The PDK used here is ASAP7 with modified .lib files: the timing, capacitance and power values were changed, while the .lef, .gds and wire RC files are unchanged. All results below are for the modified .lib, and differ from what the original PDK gives.

$ cat src/rtl/instr_fetch.sv
// instr_fetch: single-stage instruction fetch unit with a one-entry output
// register toward decode.
//
// Instruction memory is read asynchronously: Address is the registered PC and
// Instruction returns the word for it in the same cycle. Each load cycle
// captures that word into the output register and advances the PC by 4.
// A redirect from execute flushes the output register and reloads the PC,
// which gives a single bubble cycle. A word of all ones is a halt: it is
// delivered normally, then the unit stops fetching until reset.
//
// Optional feature macro: IFETCH_MISALIGN_CHECK_EN
//   defined   - a redirect whose target has nonzero low bits pulses
//               Fetch_error, flushes the output and halts with the PC unchanged.
//   undefined - the low two target bits are dropped and Fetch_error stays 0.
//
// Ports
//   Clk           in   clock, rising edge
//   Rst_n         in   synchronous active-low reset
//   Address       out  fetch address (current PC)
//   Instruction   in   memory read data for Address
//   Branch_taken  in   redirect request
//   Branch_target in   redirect address
//   Out_valid     out  Out_instr/Out_pc hold a fetched instruction
//   Out_ready     in   decode accepts the held instruction this cycle
//   Out_instr     out  fetched instruction word
//   Out_pc        out  address Out_instr came from
//   Halted        out  unit is in HALT
//   Fetch_error   out  one-cycle misaligned-redirect pulse
//
// States
//   state | meaning
//   FETCH | loading one word per cycle whenever the output slot is free
//   HALT  | halt word or misaligned redirect seen; no loads, redirects ignored

module instr_fetch #(
  parameter int                ADDR_W   = 32,
  parameter int                INSTR_W  = 32,
  parameter logic [ADDR_W-1:0] RESET_PC = '0
) (
  input  logic               Clk,
  input  logic               Rst_n,
  output logic [ADDR_W-1:0]  Address,
  input  logic [INSTR_W-1:0] Instruction,
  input  logic               Branch_taken,
  input  logic [ADDR_W-1:0]  Branch_target,
  output logic               Out_valid,
  input  logic               Out_ready,
  output logic [INSTR_W-1:0] Out_instr,
  output logic [ADDR_W-1:0]  Out_pc,
  output logic               Halted,
  output logic               Fetch_error
);

  typedef enum logic {
    FETCH = 1'b0,
    HALT  = 1'b1
  } state_t;

  state_t             state, state_nxt;
  logic [ADDR_W-1:0]  pc, pc_nxt;
  logic [ADDR_W-1:0]  out_pc_nxt;
  logic [INSTR_W-1:0] out_instr_nxt;
  logic               out_valid_nxt;
  logic               fetch_error_nxt;

  always_ff @(posedge Clk) begin
    if (!Rst_n) begin
      state       <= FETCH;
      pc          <= RESET_PC;
      Out_valid   <= 1'b0;
      Out_instr   <= '0;
      Out_pc      <= '0;
      Fetch_error <= 1'b0;
    end else begin
      state       <= state_nxt;
      pc          <= pc_nxt;
      Out_valid   <= out_valid_nxt;
      Out_instr   <= out_instr_nxt;
      Out_pc      <= out_pc_nxt;
      Fetch_error <= fetch_error_nxt;
    end
  end

  always_comb begin
    state_nxt       = state;
    pc_nxt          = pc;
    out_valid_nxt   = Out_valid;
    out_instr_nxt   = Out_instr;
    out_pc_nxt      = Out_pc;
    fetch_error_nxt = 1'b0;

    case (state)
      FETCH: begin
        if (Branch_taken) begin
          // Redirect wins over load and stall; the word on Instruction and
          // any held word are both dropped.
          out_valid_nxt = 1'b0;
`ifdef IFETCH_MISALIGN_CHECK_EN
          if (Branch_target[1:0] != 2'b00) begin
            fetch_error_nxt = 1'b1;
            state_nxt       = HALT;
          end else begin
            pc_nxt = Branch_target;
          end
`else
          pc_nxt = Branch_target & ~ADDR_W'(3);
`endif
        end else if (!Out_valid || Out_ready) begin
          out_instr_nxt = Instruction;
          out_pc_nxt    = pc;
          out_valid_nxt = 1'b1;
          // Halt word: PC stays parked on the halt address.
          if (&Instruction) state_nxt = HALT;
          else              pc_nxt    = pc + ADDR_W'(4);
        end
      end
      HALT: begin
        if (Out_valid && Out_ready) out_valid_nxt = 1'b0;
      end
      default: state_nxt = FETCH;
    endcase
  end

  assign Address = pc;
  assign Halted  = (state == HALT);

endmodule

$ cat config.mk
export PLATFORM = asap7
export DESIGN_NAME = instr_fetch
export DESIGN_NICKNAME = d
export VERILOG_FILES = /design/src/rtl/instr_fetch.sv
export SDC_FILE = /design/constraint.sdc
export NUM_CORES = 1
export LEC_CHECK = 0
export BUFFER_PORTS_ARGS = -buffer_cell BUFx2_ASAP7_75t_R
export CORE_ASPECT_RATIO = 0.8
export CORE_MARGIN = 0.75
export CORE_UTILIZATION = 40
export CORNER = WC
export CTS_BUF_LIST = BUFx16f_ASAP7_75t_R
export CTS_CLUSTER_SIZE = 8
export DETAILED_ROUTE_END_ITERATION = 10
export GPL_ROUTABILITY_DRIVEN = 1
export PLACE_DENSITY = 0.78
export SYNTH_ARGS = -nofsm -noshare
export SYNTH_HDL_FRONTEND = slang
export SYNTH_SLANG_ARGS = --single-unit
export WC_NLDM_LIB_FILES = /design/modified/asap7sc7p5t_AO_RVT_SS_nldm_211120.lib /design/modified/asap7sc7p5t_INVBUF_RVT_SS_nldm_220122.lib /design/modified/asap7sc7p5t_OA_RVT_SS_nldm_211120.lib /design/modified/asap7sc7p5t_SIMPLE_RVT_SS_nldm_211120.lib /design/modified/asap7sc7p5t_SEQ_RVT_SS_nldm_220123.lib
$ cat constraint.sdc
# times in ps, capacitances in fF
create_clock -name Clk -period 410 [get_ports Clk]
set_input_delay 20.5 -clock Clk [delete_from_list [all_inputs] [get_ports Clk]]
set_output_delay 20.5 -clock Clk [all_outputs]
set_load 2 [all_outputs]
$ cat asap7_excerpts/config.mk
# Some lines of asap7/config.mk
# The design's config.mk overrides what is set with ?=.
export DONT_USE_CELLS          = *x1p*_ASAP7* *xp*_ASAP7*
export DONT_USE_CELLS          += SDF* ICG*
export IO_PLACER_H             ?= M4
export IO_PLACER_V             ?= M5
export MIN_ROUTING_LAYER       ?= M2
export MIN_CLK_ROUTING_LAYER   ?= M4
export MAX_ROUTING_LAYER       ?= M7
$ cat asap7_excerpts/tech.lef
# Some lines of asap7/lef/asap7_tech_1x_201209.lef
LAYER M2
  TYPE ROUTING ;
  DIRECTION HORIZONTAL ;
  WIDTH 0.018 ;
  PITCH 0.045 0.036 ;
END M2
LAYER M3
  TYPE ROUTING ;
  DIRECTION VERTICAL ;
  PITCH 0.036 ;
  WIDTH 0.018 ;
END M3
LAYER M4
  TYPE ROUTING ;
  DIRECTION HORIZONTAL ;
  PITCH 0.048 ;
  WIDTH 0.024 ;
END M4
LAYER M5
  TYPE ROUTING ;
  DIRECTION VERTICAL ;
  PITCH 0.048 ;
  WIDTH 0.024 ;
END M5
LAYER M6
  TYPE ROUTING ;
  DIRECTION HORIZONTAL ;
  PITCH 0.064 ;
  WIDTH 0.032 ;
END M6
LAYER M7
  TYPE ROUTING ;
  DIRECTION VERTICAL ;
  PITCH 0.064 ;
  WIDTH 0.032 ;
  TYPE ROUTING ;
  DIRECTION VERTICAL ;
END M7
# Some lines of asap7/lef/asap7sc7p5t_28_R_1x_220121a.lef
SITE asap7sc7p5t
  CLASS CORE ;
  SIZE 0.054 BY 0.270 ;
END asap7sc7p5t
$ cat asap7_excerpts/setRC.tcl
# Some lines of asap7/setRC.tcl
# kohm/um and fF/um, for estimates until the routed wires are extracted.
set_layer_rc -layer M2 -resistance 4.62311E-02 -capacitance 1.84542E-01
set_layer_rc -layer M3 -resistance 3.63251E-02 -capacitance 1.53955E-01
set_layer_rc -layer M4 -resistance 2.03083E-02 -capacitance 1.89434E-01
set_layer_rc -layer M5 -resistance 1.93005E-02 -capacitance 1.71593E-01
set_layer_rc -layer M6 -resistance 1.18619E-02 -capacitance 1.76146E-01
set_layer_rc -layer M7 -resistance 1.25311E-02 -capacitance 1.47030E-01
set_wire_rc -signal -resistance 3.23151E-02 -capacitance 1.73323E-01
set_wire_rc -clock -resistance 5.13971E-02 -capacitance 1.44549E-01
$ cat asap7_excerpts/modified/cells.lib
/* modified .lib (not the original values) */
/* Excerpt of the modified library that the flow read. Cells: for some kinds of gate, the type with
   the most total area after synthesis of run 1. Some cells of the worst setup path after layout of
   run 1 are included. Delay tables are given for some arcs of that path, cut to the rows and
   columns near its slews and loads. Of an arc's conditions, only those that set its delay on the
   path are kept. Further tables are examples, with their first few index points only. All files
   have the units and conditions of the first. Everything else is left out. */
/* /design/modified/asap7sc7p5t_AO_RVT_SS_nldm_211120.lib (modified) */
library (asap7sc7p5t_AO_RVT_SS_nldm_211120) {
  delay_model : table_lookup;
  capacitive_load_unit (1,ff);
  leakage_power_unit : "1pW";
  time_unit : "1ps";
  voltage_unit : "1V";
  input_threshold_pct_fall : 50;
  input_threshold_pct_rise : 50;
  nom_voltage : 0.63;
  output_threshold_pct_fall : 50;
  output_threshold_pct_rise : 50;
  slew_lower_threshold_pct_fall : 10;
  slew_lower_threshold_pct_rise : 10;
  slew_upper_threshold_pct_fall : 90;
  slew_upper_threshold_pct_rise : 90;
  lu_table_template (delay_template_7x7_x1) {
    variable_1 : input_net_transition;
    variable_2 : total_output_net_capacitance;
  }
  cell (AO221x1_ASAP7_75t_R) {
    area : 0.1458;
    leakage_power () {
      value : 978.17;
    }
    pin (Y) {
      direction : output;
      function : "(A1 * A2) + (B1 * B2) + (C)";
      timing () {
        related_pin : "A1";
        timing_sense : positive_unate;
        timing_type : combinational;
        when : "(A2 * B1 * !B2 * !C)";
        cell_fall (delay_template_7x7_x1) {
          index_1 ("10, 20, 40");
          index_2 ("1.44, 2.88");
          values ( \
            "49.0777, 57.8117", \
            "51.0525, 59.7967", \
            "54.5687, 63.3176" \
          );
        }
      }
    }
    pin (A1) {
      direction : input;
      capacitance : 0.590159;
    }
    pin (A2) {
      direction : input;
      capacitance : 0.546302;
    }
    pin (B1) {
      direction : input;
      capacitance : 0.652936;
    }
    pin (B2) {
      direction : input;
      capacitance : 0.608932;
    }
    pin (C) {
      direction : input;
      capacitance : 0.604658;
    }
  }
}
/* /design/modified/asap7sc7p5t_INVBUF_RVT_SS_nldm_220122.lib (modified) */
library (asap7sc7p5t_INVBUF_RVT_SS_nldm_211120) {
  lu_table_template (delay_template_7x7_x1) {
    variable_1 : input_net_transition;
    variable_2 : total_output_net_capacitance;
  }
  power_lut_template (power_template_7x7_x1) {
    variable_1 : input_transition_time;
    variable_2 : total_output_net_capacitance;
  }
  cell (BUFx2_ASAP7_75t_R) {
    area : 0.0729;
    leakage_power () {
      value : 2168.78;
    }
    pin (Y) {
      direction : output;
      function : "A";
    }
    pin (A) {
      direction : input;
      capacitance : 0.54702;
    }
  }
  cell (BUFx6f_ASAP7_75t_R) {
    area : 0.1458;
    pin (Y) {
      direction : output;
      function : "A";
      timing () {
        related_pin : "A";
        timing_sense : positive_unate;
        timing_type : combinational;
        cell_fall (delay_template_7x7_x1) {
          index_1 ("10, 20, 40");
          index_2 ("5.76, 11.52, 23.04");
          values ( \
            "20.9095, 24.9856, 32.2891", \
            "23.5005, 27.6218, 34.9183", \
            "28.5402, 32.6399, 39.9103" \
          );
        }
      }
    }
    pin (A) {
      direction : input;
      capacitance : 1.20878;
    }
  }
  cell (INVx1_ASAP7_75t_R) {
    area : 0.04374;
    leakage_power () {
      value : 544.512;
    }
    pin (Y) {
      direction : output;
      function : "!A";
      timing () {
        related_pin : "A";
        timing_sense : negative_unate;
        timing_type : combinational;
        cell_rise (delay_template_7x7_x1) {
          index_1 ("5, 10");
          index_2 ("0.72, 1.44");
          values ( \
            "9.53859, 14.0384", \
            "11.2373, 15.7681" \
          );
        }
      }
      internal_power () {
        related_pin : "A";
        rise_power (power_template_7x7_x1) {
          index_1 ("5, 10, 20");
          index_2 ("0.72, 1.44, 2.88");
          values ( \
            "0.0728676, 0.0739925, 0.0747921", \
            "0.0707846, 0.0723879, 0.0733306", \
            "0.0683978, 0.0695063, 0.0706876" \
          );
        }
      }
    }
    pin (A) {
      direction : input;
      capacitance : 0.71767;
    }
  }
}
/* /design/modified/asap7sc7p5t_OA_RVT_SS_nldm_211120.lib (modified) */
library (asap7sc7p5t_OA_RVT_SS_nldm_211120) {
  lu_table_template (delay_template_7x7_x1) {
    variable_1 : input_net_transition;
    variable_2 : total_output_net_capacitance;
  }
  power_lut_template (power_template_7x7_x1) {
    variable_1 : input_transition_time;
    variable_2 : total_output_net_capacitance;
  }
  cell (OA211x2_ASAP7_75t_R) {
    area : 0.11664;
    leakage_power () {
      value : 2558.98;
    }
    pin (Y) {
      direction : output;
      function : "(A1 * B * C) + (A2 * B * C)";
      internal_power () {
        related_pin : "C";
        when : "(!A1 * A2 * B)";
        rise_power (power_template_7x7_x1) {
          index_1 ("5, 10");
          index_2 ("1.44, 2.88, 5.76");
          values ( \
            "0.132668, 0.136144, 0.141088", \
            "0.132044, 0.135531, 0.14052" \
          );
        }
      }
    }
    pin (A1) {
      direction : input;
      capacitance : 0.561122;
    }
    pin (A2) {
      direction : input;
      capacitance : 0.59694;
    }
    pin (B) {
      direction : input;
      capacitance : 0.452528;
    }
    pin (C) {
      direction : input;
      capacitance : 0.465193;
    }
  }
  cell (OA221x2_ASAP7_75t_R) {
    area : 0.23328;
    pin (Y) {
      direction : output;
      function : "(A1 * B1 * C) + (A1 * B2 * C) + (A2 * B1 * C) + (A2 * B2 * C)";
      timing () {
        related_pin : "A2";
        timing_sense : positive_unate;
        timing_type : combinational;
        when : "(!A1 * B1 * B2 * C)";
        cell_fall (delay_template_7x7_x1) {
          index_1 ("20, 40, 80");
          index_2 ("1.44, 2.88");
          values ( \
            "56.5027, 62.3393", \
            "62.1231, 67.9443", \
            "74.8053, 80.5987" \
          );
        }
      }
    }
    pin (A1) {
      direction : input;
      capacitance : 0.996211;
    }
    pin (A2) {
      direction : input;
      capacitance : 1.06975;
    }
    pin (B1) {
      direction : input;
      capacitance : 0.973512;
    }
    pin (B2) {
      direction : input;
      capacitance : 1.05048;
    }
    pin (C) {
      direction : input;
      capacitance : 1.04082;
    }
  }
}
/* /design/modified/asap7sc7p5t_SIMPLE_RVT_SS_nldm_211120.lib (modified) */
library (asap7sc7p5t_SIMPLE_RVT_SS_nldm_211120) {
  lu_table_template (delay_template_7x7_x1) {
    variable_1 : input_net_transition;
    variable_2 : total_output_net_capacitance;
  }
  cell (AND2x2_ASAP7_75t_R) {
    area : 0.08748;
    leakage_power () {
      value : 1468;
    }
    pin (Y) {
      direction : output;
      function : "(A * B)";
      timing () {
        related_pin : "A";
        timing_sense : positive_unate;
        timing_type : combinational;
        cell_rise (delay_template_7x7_x1) {
          index_1 ("5, 10, 20");
          index_2 ("1.44, 2.88, 5.76");
          values ( \
            "25.2151, 30.271, 39.176", \
            "26.4858, 31.5392, 40.4504", \
            "28.8201, 33.8577, 42.7662" \
          );
        }
      }
    }
    pin (A) {
      direction : input;
      capacitance : 0.478821;
    }
    pin (B) {
      direction : input;
      capacitance : 0.524715;
    }
  }
  cell (NAND2x1_ASAP7_75t_R) {
    area : 0.08748;
    leakage_power () {
      value : 1356.47;
    }
    pin (Y) {
      direction : output;
      function : "(!A) + (!B)";
      timing () {
        related_pin : "A";
        timing_sense : negative_unate;
        timing_type : combinational;
        cell_rise (delay_template_7x7_x1) {
          index_1 ("5, 10");
          index_2 ("0.72, 1.44, 2.88");
          values ( \
            "10.8693, 14.3158, 21.0635", \
            "12.0632, 15.5393, 22.315" \
          );
        }
      }
    }
    pin (A) {
      direction : input;
      capacitance : 1.13763;
    }
    pin (B) {
      direction : input;
      capacitance : 1.13707;
    }
  }
  cell (NOR2x1_ASAP7_75t_R) {
    area : 0.08748;
    leakage_power () {
      value : 1230.8;
    }
    pin (Y) {
      direction : output;
      function : "(!A * !B)";
      timing () {
        related_pin : "A";
        timing_sense : negative_unate;
        timing_type : combinational;
        cell_rise (delay_template_7x7_x1) {
          index_1 ("5, 10, 20");
          index_2 ("0.72, 1.44");
          values ( \
            "10.7374, 14.318", \
            "11.9941, 15.6013", \
            "14.1697, 17.8038" \
          );
        }
      }
    }
    pin (A) {
      direction : input;
      capacitance : 1.19406;
    }
    pin (B) {
      direction : input;
      capacitance : 1.21368;
    }
  }
  cell (OR2x2_ASAP7_75t_R) {
    area : 0.08748;
    leakage_power () {
      value : 1218.66;
    }
    pin (Y) {
      direction : output;
      function : "(A) + (B)";
    }
    pin (A) {
      direction : input;
      capacitance : 0.543989;
    }
    pin (B) {
      direction : input;
      capacitance : 0.559844;
    }
  }
  cell (OR5x1_ASAP7_75t_R) {
    area : 0.11664;
    pin (Y) {
      direction : output;
      function : "(A) + (B) + (C) + (D) + (E)";
      timing () {
        related_pin : "D";
        timing_sense : positive_unate;
        timing_type : combinational;
        cell_fall (delay_template_7x7_x1) {
          index_1 ("20, 40, 80");
          index_2 ("1.44, 2.88");
          values ( \
            "75.7213, 86.3512", \
            "78.843, 89.4656", \
            "84.2359, 94.826" \
          );
        }
      }
    }
    pin (A) {
      direction : input;
      capacitance : 0.555517;
    }
    pin (B) {
      direction : input;
      capacitance : 0.49995;
    }
    pin (C) {
      direction : input;
      capacitance : 0.498173;
    }
    pin (D) {
      direction : input;
      capacitance : 0.499645;
    }
    pin (E) {
      direction : input;
      capacitance : 0.54242;
    }
  }
  cell (TIELOx1_ASAP7_75t_R) {
    area : 0.04374;
    leakage_power () {
      value : 2.12721;
    }
    pin (L) {
      direction : output;
      function : "0";
    }
  }
}
/* /design/modified/asap7sc7p5t_SEQ_RVT_SS_nldm_220123.lib (modified) */
library (asap7sc7p5t_SEQ_RVT_SS_nldm_220123) {
  lu_table_template (delay_template_7x7) {
    variable_1 : input_net_transition;
    variable_2 : total_output_net_capacitance;
  }
  power_lut_template (passive_power_template_7x1) {
    variable_1 : input_transition_time;
  }
  cell (DFFHQNx1_ASAP7_75t_R) {
    area : 0.2916;
    leakage_power () {
      value : 2455.63;
    }
    pin (QN) {
      direction : output;
      function : "IQN";
      timing () {
        related_pin : "CLK";
        timing_sense : non_unate;
        timing_type : rising_edge;
        cell_fall (delay_template_7x7) {
          index_1 ("10, 20");
          index_2 ("0.72, 1.44, 2.88");
          values ( \
            "60.8503, 67.9917, 79.2499", \
            "63.9625, 71.1039, 82.3539" \
          );
        }
      }
    }
    pin (CLK) {
      direction : input;
      capacitance : 0.540432;
      internal_power () {
        when : "(!D * !QN)";
        fall_power (passive_power_template_7x1) {
          index_1 ("5, 10");
          values ( \
            "0.446789, 0.444707" \
          );
        }
      }
    }
    pin (D) {
      direction : input;
      capacitance : 0.634918;
    }
    ff (IQN,IQNN) {
      clocked_on : "CLK";
      next_state : "!D";
    }
  }
}
The following results are with the modified .lib, not the original.
# == The excerpt's cells in the synthesized netlist of run 1 ==
# synth_cell_usage
lib_cell,n,total_area_um2
DFFHQNx1,94,27.410
OA211x2,62,7.232
INVx1,102,4.461
BUFx2,54,3.937
OR2x2,43,3.762
NAND2x1,39,3.412
AO221x1,19,2.770
OA221x2,8,1.866
AND2x2,20,1.750
NOR2x1,9,0.787
OR5x1,4,0.467
TIELOx1,1,0.044
other types (21),130,15.776
all cells,585,73.673

# == Slew, load and delay along the final worst setup path of run 1 ==
# Loads are pin plus wire capacitance. Wire resistance can move a delay away from a plain table lookup.
# layout_path_start
kind,register -> register
launch_clock_arrival_ps,47.5
# layout_arcs
lib_cell,arc,edge_in_out,input_wire_delay_ps,input_transition_ps,fanout,load_cap_fF,arc_delay_ps
DFFHQNx1,CLK -> QN,rise -> fall,0.0,13.6,2,1.45,69.2
OR5x1,D -> Y,fall -> fall,0.1,34.4,2,1.46,78.1
OR3x1,A -> Y,fall -> fall,0.1,32.5,1,1.23,48.0
BUFx6f,A -> Y,fall -> fall,0.0,23.3,21,19.37,28.1
OR3x1,A -> Y,fall -> fall,10.4,45.8,1,0.66,47.1
AO221x1,A1 -> Y,fall -> fall,0.0,17.6,2,1.78,52.6
OA221x2,A2 -> Y,fall -> fall,0.2,31.5,1,0.67,56.6
# layout_capture
t_arrival_ps,438.2
t_required_ps,450.5
path_slack_ps,12.4

The following results are with the modified .lib, not the original.
==> impl_results.md, run 1 <==
- Min Clock Period, post-route: 397.6 ps
- Max_cap viols: 0
- Final setup fails: 0
- Total die area: 227.4 um2
- Worst hold path type: in -> reg
- Sinks on Clock Net: between 90 and 100
- Clk buf depth: 2
- Path type of the worst setup path: reg -> reg
- RSZ-0062 raised after global routing: no
- Initial DRT Pass Iterations: 4
- Via count: between 6000 and 7000
- Number of warning messages in the yosys log: 1
- Root Buffer: BUFx16f
- Total global routing overflow: 0
- Setup_tns: 0 ps
- Max Used Layer: M5
- Top-area cell type share of the netlist area: between 30% and 40%
- Crit path DAT: between 400 and 500 ps
- Post-cts resize count: 0
- Initial Util: about two fifths
- FMAX: between 2000 and 3000 MHz
- Worst skew pair latency: between 40 and 50 ps
- Status: completed
- Adder-cell share of the synthesized area: 0%
- IO buf count: 159
- Share of post-route cells with drive strength above 1: 49.34%
- Number of DRC markers in iteration 0: 130
- Fraction of the mapped netlist area in simple logic gates: 20.32%
- Max_slew headroom: about 40%
- Wire length per cell: approximately 2.1 um
- Largest family of logic cells by synthesized area: compound AO/OA/AOI/OAI gates
- Mapped cell area: approximately 74 um2
- DR vias/cell: a little over 7
- Pleak: 1.005 uW
- Critical Path Source Type: flop
- Non-filler instance count after layout: 844
- Asr flop ratio synth: 0%
- Clock Skew: a little under 4 ps
- Die Span X: 16.67 um
- #FFs+latches synth: 94
- Critical Path Source: Address[2]
- CP Max Fanout: 21
- Crit share post-route: 96.98%
- CTS buffer count: 9
- M2 WL: between 700 and 800 um
- Pwr/cell area: roughly 6000 nW/um2
- Post-Syn Area per Cell: approximately 0.13 um2
- Worst Max-Slew Pin Slew: about 190 ps
- # diodes: 0
- Cts hold-fix bufs: 0
- WP data required: approximately 450 ps
- R2r startpoint: Address[2]
- Gpl congestion: about 0.58
- CTS H-tree depth: 3
- Post-DP HPWL: ~1.3 mm
- Fill cells: between 900 and 1000
- First-pass GRT wire length: about 2.7 mm
- Worst Setup End Kind: flop
- DRC: 0
- Routed wl M3: a little under 800 um
- Routed Antenna Nets: 0
- Fin nets: 820
- Clock Pin Slew Worst Setup and Hold Paths: approximately 14 ps
- Final slew viol count: 0
- Total wire length: around 1.8 mm
- Post-synthesis compound-gate area fraction: just over 30%
- Unique masters post-synth: 33
- Register area: 27.41 um2
- Vias in the first global route: between 5000 and 6000
- Cell taking the most area after synthesis: DFFHQNx1
- Mapped Cells: about 590
- Post-synth top flop: DFFHQNx1
- Min-Delay Startpoint: Branch_target[15]
- CTS tree: built
- Die Y: about 14 um
- Post-synthesis sequential area ratio: about 37%
- Hold Slack: roughly 18 ps
- XOR/XNOR Fraction of Synth Area: 0%
- FP Rows: 44
- Hold violation count in the final report: 0
- Area taken by multi-input logic gates: approximately 37 um2
- VDD IR max: between 2000 and 3000 uV
- P&R area growth vs syn: 23.75%
- GRT Total Usage: 9.415%
- IO Count: around 170
- Core Region: about 180 um2
- M4 Wirelength: about 210 um
- Largest net degree at the start of global routing: between 60 and 70
- # Post-CTS Setup Buffers: 0
- Area contributors post-synth: DFFHQNx1 37%, OA211x2 9.8%, INVx1 6.1%, BUFx2 5.3%, OR2x2 5.1%
- Placed insts: ~830
==> flip-flops by register name (all words and copies together) (netlist names) <==
name,flops
Address,30
Halted,1
Out_instr,32
Out_pc,30
Out_valid,1
==> metal layers <==
metal	vias to the layer above	global-route usage, %
M2	3190	21.86
M6	0	0
M5	0	2.657
M7	-	0
M1	2365	-
M4	103	3.984
M3	428	17.44
==> logic make-up after synthesis <==
group	Yosys count
DFF	94
and+or+nand+nor	163
buffers and inverters	162
other	1
AOI/OAI and AO/OA	165
==> placed cells by master (no fill, tap or decap), types with 6 or more instances in the layout <==
cell	count
BUFx2	201
INVx1	101
DFFHQNx1	94
OA211x2	62
OR2x2	43
NAND2x1	39
AND2x2	20
AO221x1	19
AO32x1	17
OR3x1	16
OR4x1	13
AOI221x1	12
NOR2x1	9
AO21x1	9
BUFx16f	9
OA221x2	8
AND3x1	7
AOI211x1	7
OA21x2	7
AOI21x1	6
OAI21x1	6
==> power by group <==
part           leakage [uW]  internal [uW]  switching [uW]
clock                0.0773           93.9            95.6
sequential            0.204            232            6.62
combinational         0.723           49.6            64.8
total                  1.00            375             167
==> cell usage after synthesis, types with 2 or more instances <==
cell      number
AO22x1         5
OR2x2         43
OAI21x1        6
AO221x1       19
OR5x1          4
AND5x1         3
AO211x2        2
NOR3x1         3
OA211x2       62
DFFHQNx1      94
OR4x1         13
AND4x1         5
AOI211x1       7
AOI21x1        6
BUFx2         54
OA221x2        8
INVx1        102
AO32x1        17
AND3x1         7
BUFx3          5
AOI22x1        2
AOI221x1      12
OA21x2         7
NAND2x1       39
AND2x2        20
OR3x1         16
AO21x1        10
NOR2x1         9
==> final cells by class <==
class                   count  share of cell area, %
clock buffers               9                  3.166
multi-input cells         328                  40.89
inverters                 102                  4.910
tie cells                   5                 0.2399
flip-flops and latches     94                  30.07
clock inverters             6                 0.4318
well taps                  88                  2.815
repair buffers            212                  17.48
==> worst max-delay path, cell delays in order, from the launching register on <==
cell and delay [ps]:
DFFHQNx1 69, OR5x1 78, OR3x1 48, BUFx6f 28, OR3x1 47, AO221x1 53
OA221x2 57
==> final timing paths <==
kind                                     to  slack [ps]  depth (start not counted)
worst min register to register  Address[17]         102                          2
worst max register to register  Address[29]          12                          6
worst min-delay path            Address[15]          18                          3
worst max-delay path            Address[29]          12                          6
==> metrics by stage <==
| step | util [%] | worst slack (ps) | cell area (um2) | power [uW] |
|---|---|---|---|---|
| 3_3_place_gp | 48.93 | 20.05 | 87.89 | 357.3 |
| 4_1_cts | 50.75 | 17.27 | 91.17 | 546.0 |
| 6_report | 50.75 | 12.37 | 91.17 | 543.1 |
| 5_1_grt | 50.75 | 7.610 | 91.17 | 558.5 |
| 2_1_floorplan | - | -11.18 | 73.88 | 325.3 |
| 3_5_place_dp | 48.93 | 17.68 | 87.89 | 357.8 |
Power figures use the tool's default switching activity.
==> run 2: changes to the inputs <==
CORE_MARGIN = default   (was 0.75)
The following results are with the modified .lib, not the original.
==> impl_results.md, run 2 (synthesis results as in run 1) <==
- Post-DP HPWL: 1.358 mm (was 1.303 mm)
- Routed Antenna Nets: 0 (unchanged)
- FMAX: 2521 MHz (was 2515 MHz)
- Power share of the clock group: 34.4% (was 34.9%)
- GRT Total Usage: 9.126% (was 9.415%)
- Clk buf depth: 2 (unchanged)
- Share of post-route cells with drive strength above 1: 49.01% (was 49.34%)
- Most common cell after layout, fill and taps aside: BUFx2 (unchanged)
- CTS tree: built (unchanged)
- Hold violation count in the final report: 0 (unchanged)
- Final slew viol count: 0 (unchanged)
- Sinks on Clock Net: 94 (unchanged)
- Worst skew pair latency: 49 ps (about the same)
- M4 Wirelength: 199 um (was 206 um)
- Root Buffer: BUFx16f (unchanged)
- Clock Skew: 4.177 ps (was 3.891 ps)
- Switching Fraction: 30.45% (was 30.76%)
- Core Region: 179.6 um2 (unchanged)
- Max_cap viols: 0 (unchanged)
- Pleak: 1.024 uW (was 1.005 uW)
- VDD IR max: 2400 uV (was 2987 uV)
- CP Max Fanout: 21 (unchanged)
- DRC: 0 (unchanged)
- Logic pwr share: 21.5% (was 21.2%)
- P_sw: 164.5 uW (was 167.0 uW)
- Area after DPL: 88.34 um2 (was 87.89 um2)
- Fin nets: 820 (unchanged)
- Cts hold-fix bufs: 0 (unchanged)
- IO Count: 167 (unchanged)
- Crit path DAT: 438 ps (about the same)
- Die Y: 14.14 um (was 13.64 um)
- Biggest register: Out_instr (unchanged)
- Total die area: 242.8 um2 (was 227.4 um2)
- # Post-CTS Setup Buffers: 0 (unchanged)
- Routed wl M3: 796 um (was 778 um)
- P_int: 374.6 uW (was 375.1 uW)
- Most frequent cells in the layout: 198 x BUFx2, 103 x INVx1, 94 x DFFHQNx1 (was 201 x BUFx2, 101 x INVx1, 94 x DFFHQNx1)
- Vias in the first global route: 5657 (was 5621)
- Via count: 6101 (was 6086)
- CTS H-tree depth: 3 (unchanged)
- # diodes: 0 (unchanged)
- Critical Path Source Type: flop (unchanged)
- Final setup fails: 0 (unchanged)
- Max FFs per register: 32 (unchanged)
- DR vias/cell: 7.237 (was 7.211)
- Design Area, Final: 91.50 um2 (was 91.17 um2)
- Max_slew headroom: 35.23% (was 39.37%)
- Design Power: 540.1 uW (was 543.1 uW)
- Worst Setup End Kind: flop (unchanged)
- CP peak stage delay: 77 ps (was 78 ps)
- Max Used Layer: M5 (unchanged)
- Post-cts resize count: 0 (unchanged)
- Crit share post-route: 96.75% (was 96.98%)
- Min Clock Period, post-route: 396.7 ps (was 397.6 ps)
- Worst hold path type: in -> reg (unchanged)
- P&R area growth vs syn: 24.20% (was 23.75%)
- Initial DRT Pass Iterations: 5 (was 4)
- FP Rows: 44 (unchanged)
- Gpl congestion: 0.5724 (was 0.5845)
- IO buf count: 159 (unchanged)
- RSZ-0062 raised after global routing: no (unchanged)
- Total wire length: 1.822 mm (was 1.767 mm)
- Critical-path top delay cell: OR5x1 (unchanged)
- Largest net degree at the start of global routing: 58 (was 65)
- Path type of the worst setup path: reg -> reg (unchanged)
- Status: completed (unchanged)
- WP data required: 451 ps (about the same)
- Total global routing overflow: 0 (unchanged)
- Initial Util: 41.01% (unchanged)
- M2 WL: 726 um (was 704 um)
- Worst path cell trace: OR5x1 > OR3x1 > BUFx6f > OR4x1 > AO221x1 > AO32x1 (was OR5x1 > OR3x1 > BUFx6f > OR3x1 > AO221x1 > OA221x2)
- Worst Max-Slew Pin Slew: 207.3 ps (was 194.0 ps)
- Core Util, Final: 50.94% (was 50.75%)
- Pwr/cell area: 5903 nW/um2 (was 5957 nW/um2)
- Wire length per cell: 2.161 um (was 2.094 um)
- Sequential group share of total power: 44.1% (was 43.9%)
- CTS buffer count: 9 (unchanged)
- First-pass GRT wire length: 2.850 mm (was 2.741 mm)
- Number of DRC markers in iteration 0: 155 (was 130)
- Die Span X: 17.17 um (was 16.67 um)
- Clock Pin Slew Worst Setup and Hold Paths: 14 ps (about the same)
## run 2: changes by cell type in the layout (fill, tap and decap cells not counted)
cell,previous run,this run
BUFx2,201,198
INVx1,101,103
INVx2,5,3
BUFx24,0,1
BUFx3,5,6
BUFx6f,5,6
INVx4,1,0
## run 2: metal layers
metal  GRT usage [%]  up-vias
M1                 -     2364
M2             21.26     3202
M3             16.35      414
M4             3.882      121
M5             3.254        0
M6                 0        0
M7                 0        -
## run 2: metrics by stage
step	hold slack, ps	setup TNS (ps)	setup slack (ps)	instances
finish	19.05	0	13.34	843
global route	17.45	0	5.397	843
CTS	18.08	0	18.36	843
detailed placement	69.95	0	20.44	829
global placement	70.79	0	21.32	829
floorplan	45.18	-48.94	-11.18	589
## run 2: final cells by class
cell class	instances	area, um2
Clock buffer	9	2.887
Inverter	102	4.476
Fill cell	954	88.12
Clock inverter	5	0.2770
Multi-Input combinational cell	328	37.28
Sequential cell	94	27.41
Timing Repair Buffer	212	16.39
Tie cell	5	0.2187
Tap cell	88	2.566
## run 2: final timing paths
| check | from | endpoint | slack [ps] | cells after the start |
|---|---|---|---|---|
| worst min-delay path | Branch_target[15] | Address[15] | 19 | 3 |
| worst max-delay path | Address[6] | Address[28] | 13 | 6 |
| worst max register to register | Address[6] | Address[28] | 13 | 6 |
| worst min register to register | Address[17] | Address[17] | 102 | 2 |
## run 2: power groups by stage
stage | sequential, uW | combinational [uW] | clock [uW]
finish | 238 | 116 | 186
global route | 239 | 122 | 194
CTS | 239 | 117 | 188
detailed placement | 243 | 116 | 0
global placement | 242 | 116 | 0
floorplan | 244 | 81.0 | 0
## run 2: critical path: cells and delay by family, from the launching register on
family,cells,cell delay [ps]
DFF,1,68
AOI/OAI and AO/OA,2,92
buffers and inverters,1,29
and+or+nand+nor,3,193
==> run 3: changes to the inputs <==
ABC_AREA = 1   (was default)
The following results are with the modified .lib, not the original.
==> impl_results.md, run 3 <==
- Placed insts: 928 (was 829)
- M2 WL: 757 um (was 726 um)
- Design Area, Final: 97.44 um2 (was 91.50 um2)
- RSZ-0062 raised after global routing: no (unchanged)
- Mapped cell area: 82.00 um2 (was 73.67 um2)
- M4 Wirelength: 147 um (was 199 um)
- Number of warning messages in the yosys log: 1 (unchanged)
- VDD IR max: 2667 uV (was 2400 uV)
- Fin nets: 913 (was 820)
- Biggest register: Out_instr (unchanged)
- Mapped Cells: 702 (was 585)
- Critical Path Source Type: flop (unchanged)
- Crit path DAT: 398 ps (was 438 ps)
- Total wire length: 1.831 mm (was 1.822 mm)
- Total die area: 266.6 um2 (was 242.8 um2)
- GRT Total Usage: 8.326% (was 9.126%)
- Min Clock Period, post-route: 374.1 ps (was 396.7 ps)
- IO Count: 167 (unchanged)
- Post-synth top cells: 138 x NAND2x1, 101 x INVx1, 94 x DFFHQNx1 (was 102 x INVx1, 94 x DFFHQNx1, 62 x OA211x2)
- CP Max Fanout: 40 (was 21)
- Post-synthesis sequential area ratio: 33.43% (was 37.21%)
- Max_slew headroom: 27.07% (was 35.23%)
- Initial DRT Pass Iterations: 4 (was 5)
- Worst path cell trace: NOR2x1 > AND2x2 > INVx1 > NAND3x1 > BUFx6f > OAI21x1 > AOI21x1 (was OR5x1 > OR3x1 > BUFx6f > OR4x1 > AO221x1 > AO32x1)
- Pleak: 1.059 uW (was 1.024 uW)
- P&R area growth vs syn: 18.83% (was 24.20%)
- Core Region: 202.2 um2 (was 179.6 um2)
- Area after DPL: 94.17 um2 (was 88.34 um2)
- Non-filler instance count after layout: 943 (was 843)
- Worst Max-Slew Pin Slew: 233.4 ps (was 207.3 ps)
- Area contributors post-synth: DFFHQNx1 33%, NAND2x1 15%, NOR2x1 9.1%, OA211x2 9.0%, INVx1 5.4% (was DFFHQNx1 37%, OA211x2 9.8%, INVx1 6.1%, BUFx2 5.3%, OR2x2 5.1%)
- Pwr/cell area: 5680 nW/um2 (was 5903 nW/um2)
- Die Y: 14.81 um (was 14.14 um)
- CP peak stage delay: 74 ps (was 77 ps)
- Unique masters post-synth: 28 (was 33)
- Buf/Inv on CP: 2 (was 1)
- Max FFs per register: 32 (unchanged)
- Clock Skew: 5.083 ps (was 4.177 ps)
- Sinks on Clock Net: 94 (unchanged)
- Crit path max-delay family: simple AND/OR/NAND/NOR gates (unchanged)
- Min setup slack post-route: 35.86 ps (was 13.34 ps)
- Path type of the worst setup path: reg -> reg (unchanged)
- Routed wl M3: 817 um (was 796 um)
- Final setup fails: 0 (unchanged)
- FP Rows: 47 (was 44)
- Largest net degree at the start of global routing: 74 (was 58)
- Setup_tns: 0 ps (unchanged)
- CTS buffer count: 9 (unchanged)
- Hold violation count in the final report: 0 (unchanged)
- IO buf count: 159 (unchanged)
- Crit share post-route: 91.25% (was 96.75%)
- Top-area cell type share of the netlist area: 33.43% (was 37.21%)
- CTS H-tree depth: 3 (unchanged)
- Vias in the first global route: 5761 (was 5657)
- Status: completed (unchanged)
- WP data required: 434 ps (was 451 ps)
- Post-DP HPWL: 1.399 mm (was 1.358 mm)
- Root Buffer: BUFx16f (unchanged)
- Max_cap viols: 0 (unchanged)
- Cell taking the most area after synthesis: DFFHQNx1 (unchanged)
- Routed Antenna Nets: 0 (unchanged)
- Post-cts resize count: 0 (unchanged)
- Via count: 6197 (was 6101)
- # Post-CTS Setup Buffers: 0 (unchanged)
- Wire length per cell: 1.942 um (was 2.161 um)
- Clock Pin Slew Worst Setup and Hold Paths: 15 ps (was 14 ps)
- First-pass GRT wire length: 2.806 mm (was 2.850 mm)
- Most common cell in the synthesized netlist: NAND2x1 (was INVx1)
- Post-synth top flop: DFFHQNx1 (unchanged)
- Fill cells: 1074 (was 954)
- Worst skew pair latency: 50 ps (was 49 ps)
- FMAX: 2673 MHz (was 2521 MHz)
- Setup slack at placement: 39.53 ps (was 20.44 ps)
- Worst Setup End Kind: flop (unchanged)
- Clk buf depth: 2 (unchanged)
- Critical-path top delay cell: DFFHQNx1 (was OR5x1)
- #FFs+latches synth: 94 (unchanged)
- CTS tree: built (unchanged)
- Initial Util: 40.56% (was 41.01%)
- # diodes: 0 (unchanged)
- Share of post-route cells with drive strength above 1: 35.92% (was 49.01%)
- Post-Syn Area per Cell: 0.1168 um2 (was 0.1259 um2)
- DR vias/cell: 6.572 (was 7.237)
- Number of DRC markers in iteration 0: 107 (was 155)
- Asr flop ratio synth: 0% (unchanged)
- Core Util, Final: 48.20% (was 50.94%)
- Most common cell after layout, fill and taps aside: BUFx2 (unchanged)
- Final slew viol count: 0 (unchanged)
- Worst hold path type: in -> reg (unchanged)
- Gpl congestion: 0.5519 (was 0.5724)
- Cts hold-fix bufs: 0 (unchanged)
- DRC: 0 (unchanged)
- Most frequent cells in the layout: 178 x BUFx2, 138 x NAND2x1, 99 x INVx1 (was 198 x BUFx2, 103 x INVx1, 94 x DFFHQNx1)
- Total global routing overflow: 0 (unchanged)
- Die Span X: 18.01 um (was 17.17 um)
[run 3: worst reg2reg max path, stage by stage (launching register included)]
cell	delay, ps
DFFHQNx1	74
NOR2x1	49
AND2x2	47
INVx1	16
NAND3x1	21
BUFx6f	41
OAI21x1	74
AOI21x1	26
[run 3: through the flow]
stage | hold slack, ps | total power [uW]
6_report | 19.10 | 553.4
5_1_grt | 18.53 | 570.1
4_1_cts | 17.68 | 556.5
3_5_place_dp | 70.37 | 369.0
3_3_place_gp | 70.17 | 368.1
2_1_floorplan | 49.57 | 337.5
[run 3: cells by family (layout without fill, tap and decap cells)]
group | after synthesis | in the layout | synth area share [%]
and+or+nand+nor | 310 | 310 | 36.20
buffers and inverters | 160 | 303 | 11.27
AOI/OAI and AO/OA | 128 | 128 | 17.27
DFF | 94 | 94 | 33.43
xor gates and xnor gates | 9 | 9 | 1.778
other | 1 | 5 | 0.05334
[run 3: routing by layer]
layer	global-route usage [%]	share of wire [%]	up-vias
M6	0	0	0
M1	-	-	2511
M5	3.248	5.9	0
M7	0	0	-
M3	15.61	45	343
M4	2.663	8.0	125
M2	19.19	41	3218
[run 3: final timing paths]
check | start | end | slack [ps] | cells after the start
setup / recovery | Out_valid | Address[6] | 36 | 7
hold / removal | Branch_target[22] | Address[22] | 19 | 5
setup reg to reg | Out_valid | Address[6] | 36 | 7
hold reg to reg | Address[6] | Address[6] | 104 | 2
[run 3: cell type report]
cell class / count / area (um2) / share of cell area, %
inverters: 103 / 4.622 / 4.743
tie cells: 5 / 0.2187 / 0.2245
multi-input cells: 447 / 45.30 / 46.49
clock inverters: 6 / 0.3791 / 0.3890
clock buffers: 9 / 2.887 / 2.963
flip-flops and latches: 94 / 27.41 / 28.13
well taps: 94 / 2.741 / 2.813
repair buffers: 185 / 13.88 / 14.25
[run 3: where the power goes]
part           internal [uW]  total (uW)  switching [uW]
Sequential               232         243            10.6
Clock                   93.8         189            95.1
Combinational           47.2         121            73.2
